**src/rtl/stage_sequencer.sv**
```systemverilog
// Multi-cycle stage sequencer for the ARM datapath: issues one-cycle stage strobes,
// inserts MEMORY/WRITEBACK only when needed, and traps memory timeouts in a sticky ERROR.
//
// state     | meaning
// ----------+--------------------------------------------------------------
// IDLE      | halted at an instruction boundary, waiting for run
// FETCH     | if_go: load instruction-fetch register
// REGFETCH  | rf_go: load register-fetch register, latch decode flags
// EXECUTE   | ex_go: load execute register, latch cond_pass, pick path
// MEMORY    | mem_req held; dm_go when mem_ack; bounded by MEM_TIMEOUT
// WRITEBACK | reg_we: register-file write
// PCUPDATE  | pc_go (+branch_taken), retire instruction
// ERROR     | err sticky, all strobes low, left only by nreset
module stage_sequencer #(
  parameter int          MEM_TIMEOUT = 15,
  parameter logic [15:0] COUNT_INIT  = 16'h0000
) (
  input  logic        clk,
  input  logic        nreset,
  input  logic        run,
  input  logic        is_mem,
  input  logic        is_load,
  input  logic        is_branch,
  input  logic        cond_pass,
  input  logic        mem_ack,
  output logic        if_go,
  output logic        rf_go,
  output logic        ex_go,
  output logic        dm_go,
  output logic        pc_go,
  output logic        mem_req,
  output logic        reg_we,
  output logic        branch_taken,
  output logic [2:0]  state,
  output logic [15:0] instr_count,
  output logic        err
);

  typedef enum logic [2:0] {
    S_IDLE      = 3'd0,
    S_FETCH     = 3'd1,
    S_REGFETCH  = 3'd2,
    S_EXECUTE   = 3'd3,
    S_MEMORY    = 3'd4,
    S_WRITEBACK = 3'd5,
    S_PCUPDATE  = 3'd6,
    S_ERROR     = 3'd7
  } st_t;

  // Counter value seen in the last allowed no-ack MEMORY cycle.
  localparam logic [7:0] LP_WAIT_LAST = 8'(MEM_TIMEOUT - 1);

  st_t         r_state;
  logic        r_mem_l;
  logic        r_load_l;
  logic        r_br_l;
  logic        r_cp_l;
  logic [7:0]  r_wait_cnt;
  logic [15:0] r_instr_count;
  logic        r_if_go;
  logic        r_rf_go;
  logic        r_ex_go;
  logic        r_pc_go;
  logic        r_mem_req;
  logic        r_reg_we;
  logic        r_branch_taken;
  logic        r_err;

  st_t         w_next;
  logic        w_bt_next;

  always_comb begin
    w_next    = r_state;
    w_bt_next = r_br_l & r_cp_l;
    case (r_state)
      S_IDLE:      w_next = run ? S_FETCH : S_IDLE;
      S_FETCH:     w_next = S_REGFETCH;
      S_REGFETCH:  w_next = S_EXECUTE;
      S_EXECUTE: begin
        // cp_l is still being captured, so use the live condition result
        w_bt_next = r_br_l & cond_pass;
        if (!cond_pass)   w_next = S_PCUPDATE;
        else if (r_mem_l) w_next = S_MEMORY;
        else if (r_br_l)  w_next = S_PCUPDATE;
        else              w_next = S_WRITEBACK;
      end
      S_MEMORY: begin
        if (mem_ack)                         w_next = r_load_l ? S_WRITEBACK : S_PCUPDATE;
        else if (r_wait_cnt == LP_WAIT_LAST) w_next = S_ERROR;
        else                                 w_next = S_MEMORY;
      end
      S_WRITEBACK: w_next = S_PCUPDATE;
      S_PCUPDATE:  w_next = run ? S_FETCH : S_IDLE;
      S_ERROR:     w_next = S_ERROR;
      default:     w_next = S_IDLE;
    endcase
  end

  // Outputs are registered from the next-state decode so they are valid for the whole state.
  always_ff @(posedge clk or posedge nreset) begin
    if (nreset) begin
      r_state        <= S_IDLE;
      r_mem_l        <= 1'b0;
      r_load_l       <= 1'b0;
      r_br_l         <= 1'b0;
      r_cp_l         <= 1'b0;
      r_wait_cnt     <= 8'd0;
      r_instr_count  <= COUNT_INIT;
      r_if_go        <= 1'b0;
      r_rf_go        <= 1'b0;
      r_ex_go        <= 1'b0;
      r_pc_go        <= 1'b0;
      r_mem_req      <= 1'b0;
      r_reg_we       <= 1'b0;
      r_branch_taken <= 1'b0;
      r_err          <= 1'b0;
    end else begin
      r_state <= w_next;
      if (r_state == S_REGFETCH) begin
        r_mem_l  <= is_mem;
        r_load_l <= is_load;
        r_br_l   <= is_branch;
      end
      if (r_state == S_EXECUTE) r_cp_l <= cond_pass;
      if (w_next == S_MEMORY && r_state != S_MEMORY) r_wait_cnt <= 8'd0;
      else if (r_state == S_MEMORY && !mem_ack)      r_wait_cnt <= r_wait_cnt + 8'd1;
      if (r_state == S_PCUPDATE) r_instr_count <= r_instr_count + 16'd1;
      r_if_go        <= (w_next == S_FETCH);
      r_rf_go        <= (w_next == S_REGFETCH);
      r_ex_go        <= (w_next == S_EXECUTE);
      r_pc_go        <= (w_next == S_PCUPDATE);
      r_mem_req      <= (w_next == S_MEMORY);
      r_reg_we       <= (w_next == S_WRITEBACK);
      r_branch_taken <= (w_next == S_PCUPDATE) & w_bt_next;
      r_err          <= (w_next == S_ERROR);
    end
  end

  assign if_go        = r_if_go;
  assign rf_go        = r_rf_go;
  assign ex_go        = r_ex_go;
  assign dm_go        = (r_state == S_MEMORY) & mem_ack;
  assign pc_go        = r_pc_go;
  assign mem_req      = r_mem_req;
  assign reg_we       = r_reg_we;
  assign branch_taken = r_branch_taken;
  assign state        = r_state;
  assign instr_count  = r_instr_count;
  assign err          = r_err;

endmodule

```
**config.mk**
```make
export PLATFORM = ihp-sg13g2
export DESIGN_NAME = stage_sequencer
export DESIGN_NICKNAME = d
export VERILOG_FILES = /design/src/rtl/stage_sequencer.sv
export SDC_FILE = /design/constraint.sdc
export NUM_CORES = 1
export LEC_CHECK = 0
export CAP_MARGIN = 30
export CORE_MARGIN = 22
export CORE_UTILIZATION = 31
export CTS_CLUSTER_DIAMETER = 50
export DETAILED_ROUTE_END_ITERATION = 12
export DONT_BUFFER_PORTS = 1
export PLACE_DENSITY = 0.52
export SLEW_MARGIN = 10
export SYNTH_ARGS = -nofsm -noshare
export SYNTH_HDL_FRONTEND = slang
export SYNTH_SLANG_ARGS = --single-unit
```
**constraint.sdc**
```tcl
create_clock -name clk -period 2.2 [get_ports clk]
set_input_delay 0.22 -clock clk [delete_from_list [all_inputs] [get_ports clk]]
set_output_delay 0.22 -clock clk [all_outputs]
set_load 0.05 [all_outputs]
```
==> impl_metrics.toml, run 1 <==
[run_status]
status = "completed"

[floorplan]
die_w_um = 146.4
num_tap_cells = 0
initial_utilization_pct = 32.34
die_h_um = 146.4
num_io_pins = 36
coreArea_sq_um = 10050
fp-row-count = 26
die_area_sq_um = 21430

[clocking]
cts_resized = 0
cts_setup_buffers = 0
cts_tree = "built"
cts_made_buffers = 9
cts_buffer_depth = 2
clk_latency_ps = 230
cts-root-buf = "buf_4"
clk_pin_slew_ps = 40
cts_num_sinks = 39
htree_levels = 3
cts_hold_buf = 0

[timing]
slew_viol_final = 0
slew_headroom_pct = 81.03
drv_fanout = 0
tightest_slew_ps = 475.7
period_needed_ps = 1532
setup_tns_ps = 0
post-route-period-util_pct = 69.62
finalWorstSetupSlack_ps = 668.4
fmax_ghz = 0.6529
rsz0062_at_grt = "no"
final_hold_viol_count = 0
setup_violations = 0
holdWs_ps = 99.00
finClkSkew_ps = 4.484

[power]
ir_drop_uv = 12380
pwr-share-comb_pct = 19.9
p_seq_share_pct = 66.6
pwr-share-clk_pct = 13.5
p_sw_share_pct = 30.33
powerDensity_nw_per_um2 = 655.9
netSwitchingPower_w = 0.0006833
intPower_w = 0.001569
leakage_nw = 424.6

[setup_path]
path_common_cell = "buf_1"
critPathMaxFanout = 8
worst-endpoint-required_ps = 2280
worstPathArrival_ps = 1610
slowest_delay_ps = 360
crit_chain = "buf_1 > buf_1 > nand2_1 > nor4_1 > nor2_1 > a221oi_1"
end_kind = "register"
critical_path.slowest_cell = "dfrbpq_1"
start_kind = "register"
path_class = "reg2reg"

[yosys]
synth.distinct_cells = 28
yosysSeqAreaShare_pct = 58.79
syn_nets = 175
synth-seq-cells = 39
synth_area_per_cell_sq_um = 19.46
synth_area_sq_um = 3250
synth_area_leaders = "dfrbpq_1 59%, xnor2_1 6.7%, nand2_1 3.1%, nor2_1 3.1%, xor2_1 3.1%"
synth_cells = 167
synth_warnings = 1
yosys.area.top_type = "dfrbpq_1"
synth_top_area_share_pct = 58.79

[drt]
wirelength_um = 5614
wl_metal2_um = 2714
wl_per_cell_um = 30.35
drt_pre_antenna_iters = 4
routed_via_density = 6.465
metal3_length_um = 2886
ant_nets = 0
vias = 1196
metal4_wirelength_um = 14
drt_first_iter_violations = 68
drc_errors = 0
highest_layer = "Metal4"

[cells_and_area]
fill_cells = 647
layout.nets = 194
synthToLayoutAreaGrowth_pct = 5.695
finish.instance_area_sq_um = 3435
antenna_cells = 0
drive_gt1_share_pct = 6.486
largest_reg_flops = 16

[global_routing]
grt_pass1_wl_um = 8524
grt_max_degree = 9
track_usage_pct = 3.773
grt_pass1_vias = 1252
grt-ovfl-total = 0
antenna_found_initial = 0

[placed_design]
gp_congestion = 0.5393
hpwlAfterDp_um = 4449
numPortBuffers = 0
dp_slack_ps = 688.6
placedInstanceArea_sq_um = 3299

[hold_path]
hold_path.class = "in2reg"

[run]
maxCapViolations = 0
-- kinds of logic (layout without fill, tap and decap cells) --
| family | after synthesis | in the layout | synth area share (%) |
|---|---|---|---|
| XOR/XNOR | 22 | 22 | 9.827 |
| AO/OA/AOI/OAI | 9 | 9 | 3.127 |
| AND/OR/NAND/NOR | 79 | 79 | 23.28 |
| flip-flops | 39 | 39 | 58.79 |
| multiplexers | 4 | 4 | 2.233 |
| buffers and inverters | 14 | 32 | 2.736 |
-- metrics by stage --
stage               util [%]  cells  total power (W)
floorplan                  -    167         0.001839
global placement       32.83    175         0.001963
detailed placement     32.83    175         0.001970
CTS                    34.18    185         0.002278
global route           34.18    185         0.002362
finish                 34.18    185         0.002253
-- layout by cell type, fill, tap and decap left out, drive strengths merged, types with 3 or more instances in the layout --
cell	count
buf	19
nor2	14
nor4	7
a21oi	3
nand3	6
a221oi	3
nand2	14
and4	4
mux2	4
nor3	8
inv	13
xor2	7
dfrbpq	39
nand2b	7
xnor2	15
nand3b	3
nand4	8
-- worst max-delay path, delay by kind of cell, from the launching register on --
family	cells	cell delay, ps
buf+inv	2	370
flops	1	360
compound gates	1	170
simple gates	3	490
-- synth_stat cells --
library cell,n
a21o_1,1
a21oi_1,3
a221oi_1,3
and2_1,2
and3_1,1
and4_1,4
buf_2,1
buf_4,1
dfrbpq_1,39
inv_1,12
mux2_1,4
nand2_1,14
nand2b_1,7
nand3_1,6
nand3b_1,3
nand4_1,8
nor2_1,14
nor2b_1,1
nor2b_2,1
nor3_1,7
nor3_2,1
nor4_1,6
nor4_2,1
o21ai_1,2
or2_1,2
or4_1,1
xnor2_1,15
xor2_1,7
-- worst paths after layout --
check,cells past startpoint,endpoint,slack [ps],from
setup reg to reg,6,err,670,state[1]
max in group asynchronous,3,instr_count[8],1420,nreset
setup / recovery,6,err,670,state[1]
min in group asynchronous,1,branch_taken,240,nreset
hold reg to reg,2,r_wait_cnt[7],330,r_wait_cnt[7]
hold / removal,1,if_go,100,run
-- cell type report --
| type | count | area (sq um) | area share (%) |
|---|---|---|---|
| Inverter | 12 | 65.32 | 1.902 |
| Clock buffer | 9 | 130.6 | 3.803 |
| Multi-Input combinational cell | 114 | 1250 | 36.40 |
| Sequential cell | 39 | 1911 | 55.63 |
| Clock inverter | 1 | 5.443 | 0.1585 |
| Timing Repair Buffer | 10 | 72.58 | 2.113 |
-- power groups by stage --
stage | Sequential, W | Clock [W] | Combinational, W
2_1_floorplan | 0.00152 | 0 | 0.000320
3_3_place_gp | 0.00152 | 0 | 0.000444
3_5_place_dp | 0.00152 | 0 | 0.000447
4_1_cts | 0.00151 | 0.000317 | 0.000450
5_1_grt | 0.00153 | 0.000343 | 0.000493
6_report | 0.00150 | 0.000305 | 0.000448
-- routing by layer --
layer	track usage [%]	vias up
Metal1	-	644
Metal2	8.304	544
Metal3	6.914	8
Metal4	0	0
Metal5	0	-
Power figures use the tool's default switching activity.
==> run 2: changes to the inputs <==
Settings changed: PLACE_DENSITY 0.52 to 0.54.
Clock period 2.2 ns to 1.25 ns, I/O delays scaled along.
==> run 2 against run 1 <==
Die area stayed put. Critical path type unchanged. Sequential cell count is the same. Clock-buffer cell count increased by 5.
==> impl_metrics.toml, run 2 (synthesis results as in run 1) <==
[floorplan]
die_w_um = 146.4
num_io_pins = 36
die_area_sq_um = 21430
initial_utilization_pct = 32.34
fp-row-count = 26
die_h_um = 146.4
coreArea_sq_um = 10050
num_tap_cells = 0

[clocking]
htree_levels = 3
cts_tree = "built"
clk_latency_ps = 230
cts_num_sinks = 39
cts-root-buf = "buf_4"
cts_made_buffers = 9
clk_pin_slew_ps = 40
cts_buffer_depth = 2

[timing]
slew_headroom_pct = 87.53
tightest_slew_ps = 312.7
rsz0062_at_grt = "no"
slew_viol_final = 0
post-route-period-util_pct = 93.63
final_hold_viol_count = 0
period_needed_ps = 1170
setup_violations = 0
setup_tns_ps = 0
finClkSkew_ps = 4.893
drv_fanout = 0
holdWs_ps = 23.44
fmax_ghz = 0.8544

[global_routing]
grt_pass1_vias = 1371
grt_pass1_wl_um = 8856
grt-ovfl-total = 0
antenna_found_initial = 0
track_usage_pct = 3.881
grt_max_degree = 9

[drt]
drt_first_iter_violations = 57
ant_nets = 0
drt_pre_antenna_iters = 4
routed_via_density = 5.852
wl_per_cell_um = 26.05
vias = 1305
wirelength_um = 5809
drc_errors = 0

[setup_path]
critical_path_buf_inv_count = 1
end_kind = "register"
slowest_delay_ps = 290
r2r_start = "state[0]"
path_class = "reg2reg"
start_kind = "register"
critPathMaxFanout = 5
r2r-end = "instr_count[15]"
worstPathArrival_ps = 1270
crit_chain = "nand2b_1 > buf_4 > or4_1 > nor4_1 > xor2_1"
crit_end = "instr_count[15]"
r2r_slack_ps = 80
critical_path.slowest_cell = "or4_1"
worst-endpoint-required_ps = 1340
path_depth = 5
setup.worst_path.start = "state[0]"
cp_top_family = "simple AND/OR/NAND/NOR gates"
reg2regPathDepth = 5

[hold_path]
hold_path.class = "in2reg"

[power]
powerDensity_nw_per_um2 = 1104
ir_drop_uv = 8151
power_w = 0.004144
leakage_nw = 405.5

[run_status]
status = "completed"

[placed_design]
gp_congestion = 0.5287
dpl.cell_count = 203
hpwlAfterDp_um = 4485
numPortBuffers = 0

[cells_and_area]
antenna_cells = 0
largest_reg_flops = 16
mostFrequentLayoutCells = "41 x buf_1, 37 x dfrbpq_1, 15 x xnor2_1"
drive_gt1_share_pct = 9.417
final_common_cell = "buf_1"
instances_no_fill = 223
layout.nets = 227
fill_cells = 649
multi_input_area_sq_um = 1257
register_area_sq_um = 1914
synthToLayoutAreaGrowth_pct = 15.47

[run]
maxCapViolations = 0
## run 2: cell types whose count changed in the layout (fill, tap and decap cells not counted)
cell	previous run	this run
dfrbpq_2	0	2
buf_1	10	41
buf_4	9	11
buf_2	0	4
dlygate4sd3_1	0	1
nor3_2	1	2
dfrbpq_1	39	37
nor3_1	7	6
## run 2: per-layer routing
metal,up-vias,GRT usage (%),wire length [um]
Metal4,0,0,50
Metal3,15,6.571,2738
Metal5,-,0,0
Metal2,568,9.256,3020
Metal1,722,-,-
## run 2: repair_timing
action                                  CTS  global route
hold endpoints to repair                  1             0
endpoints found under the setup margin    1             1
pin swaps                                 0             1
setup buffers                             2             2
hold buffers                              1             0
resized for setup                         0             1
## run 2: worst min-delay path by stage
stage                 start  cells past startpoint       end
floorplan               run                      1     if_go
global placement        run                      1     if_go
detailed placement      run                      1     if_go
CTS                 is_load                      1  r_load_l
global route        is_load                      1  r_load_l
finish              is_load                      1  r_load_l
## run 2: cell type report
type / instances / share of cell area (%)
timing repair buffer: 43 / 9.139
sequential: 39 / 51.02
clock inverter: 1 / 0.1451
multi-input combinational: 114 / 33.51
clock buffer: 14 / 4.449
inverter: 12 / 1.741
## run 2: through the flow
step / setup WS, ps / utilization, % / instance area [sq um]
floorplan: 9.966 / - / 3253
global placement: 18.52 / 35.03 / 3520
detailed placement: 28.46 / 35.03 / 3520
CTS: 21.08 / 37.13 / 3730
global route: 3.096 / 37.34 / 3752
finish: 79.64 / 37.34 / 3752
## run 2: where the power goes
group / internal [W] / switching (W)
clock: 0.000311 / 0.000282
combinational: 0.000411 / 0.000669
sequential: 0.00218 / 0.000289
==> run 3: changes to the inputs <==
Settings changed: CTS_BUF_LIST set to sg13g2_buf_8, SLEW_MARGIN 10 to 20.
==> run 3 against run 2 <==
Total power increased by 7.3%. Largest power group unchanged. Final area is 1.6% higher. Clock skew is 0.70 ps higher.
==> impl_metrics.toml, run 3 (synthesis results as in run 1) <==
[run_status]
status = "completed"

[clocking]
clk_latency_ps = 170
cts_num_sinks = 39
cts_tree = "built"
cts_made_buffers = 9
htree_levels = 3
cts_buffer_depth = 2
cts-root-buf = "buf_8"
clk_pin_slew_ps = 30

[cells_and_area]
antenna_cells = 0
multi_input_area_sq_um = 1266
final_common_cell = "dfrbpq_1"
mostFrequentLayoutCells = "37 x dfrbpq_1, 36 x buf_1, 18 x inv_1"
largest_reg_flops = 16
drive_gt1_share_pct = 9.910
register_area_sq_um = 1914
final_util_pct = 37.94
synthToLayoutAreaGrowth_pct = 17.31
layout.nets = 226
fill_cells = 644

[drt]
ant_nets = 0
drt_first_iter_violations = 63
wirelength_um = 5819
routed_via_density = 5.851
drt_pre_antenna_iters = 4
vias = 1299
wl_per_cell_um = 26.21
drc_errors = 0

[floorplan]
coreArea_sq_um = 10050
initial_utilization_pct = 32.34
fp-row-count = 26
num_tap_cells = 0
num_io_pins = 36
die_w_um = 146.4
die_h_um = 146.4
die_area_sq_um = 21430

[power]
power_w = 0.004446
p_seq_share_pct = 55.8
pwr-share-comb_pct = 24.5
leakage_nw = 404.5
intPower_w = 0.003147
p_sw_share_pct = 29.21
ir_drop_uv = 8872
netSwitchingPower_w = 0.001299
powerDensity_nw_per_um2 = 1166
pwr-share-clk_pct = 19.7

[placed_design]
dp_slack_ps = 28.46
gp_congestion = 0.5287
numPortBuffers = 0
hpwlAfterDp_um = 4485

[timing]
drv_fanout = 0
finalWorstSetupSlack_ps = 110.4
setup_tns_ps = 0
slew_headroom_pct = 87.77
setup_violations = 0
tightest_slew_ps = 306.8
slew_viol_final = 0
period_needed_ps = 1140
finClkSkew_ps = 5.595
final_hold_viol_count = 0
holdWs_ps = 52.73
rsz0062_at_grt = "no"
fmax_ghz = 0.8775
post-route-period-util_pct = 91.16

[hold_path]
min-delay-start = "run"
hold_path.class = "in2reg"
worstHoldPathCells = 1

[global_routing]
track_usage_pct = 3.834
grt_pass1_wl_um = 8776
grt_pass1_vias = 1348
grt-ovfl-total = 0
antenna_found_initial = 0
grt_max_degree = 9

[setup_path]
reg2regPathDepth = 6
path_class = "reg2reg"
critPathMaxFanout = 8
worstPathArrival_ps = 1190
start_kind = "register"
end_kind = "register"
worst-endpoint-required_ps = 1300
r2r_start = "state[2]"
setup.worst_path.start = "state[2]"

[run]
maxCapViolations = 0
==> run 3: cell count changes in the layout (fill, tap and decap cells not counted), sizes merged <==
cell	change
buf	-5
inv	+5
dlygate4sd3	-1
==> run 3: final timing paths <==
kind,end,slack [ps]
setup / recovery,r_wait_cnt[7],110
hold / removal,if_go,50
setup reg to reg,r_wait_cnt[7],110
hold reg to reg,instr_count[3],310
max in group asynchronous,instr_count[10],680
min in group asynchronous,if_go,230
==> run 3: layer usage <==
metal,vias to the layer above,track usage (%),wire length [um]
Metal1,722,-,-
Metal2,565,8.867,3055
Metal3,12,6.702,2725
Metal4,0,0,39
Metal5,-,0,0
==> run 3: repair_timing <==
action | CTS | global route
gates resized for setup | 0 | 2
hold buffers | 0 | 0
setup buffers | 0 | 4
endpoints found under the setup margin | 0 | 8
==> run 3: layout make-up <==
cell class	instances	share of cell area [%]
Sequential cell	39	50.21
Multi-Input combinational cell	114	33.22
Timing Repair Buffer	42	8.425
Clock buffer	9	5.569
Inverter	12	1.713
Clock inverter	6	0.8567
==> run 3: power groups by stage <==
stage                     logic [W]  clock network (W)  registers (W)
final                       0.00109           0.000874        0.00248
after global routing        0.00120           0.000947        0.00252
after CTS                   0.00106           0.000895        0.00249
after detailed placement    0.00105                  0        0.00250
after global placement      0.00105                  0        0.00250
after floorplan            0.000562                  0        0.00268
==> run 3: metrics by stage <==
stage | cells | area [sq um]
6_report | 222 | 3812
5_1_grt | 222 | 3812
4_1_cts | 218 | 3765
3_5_place_dp | 203 | 3520
3_3_place_gp | 203 | 3520
2_1_floorplan | 167 | 3253
==> run 3: critical path, stage by stage, from the launching register on <==
cell and delay (ps):
dfrbpq_1 190, buf_1 150, nor2b_1 150, buf_1 150
nand4_1 170, o21ai_1 130, a21oi_1 70
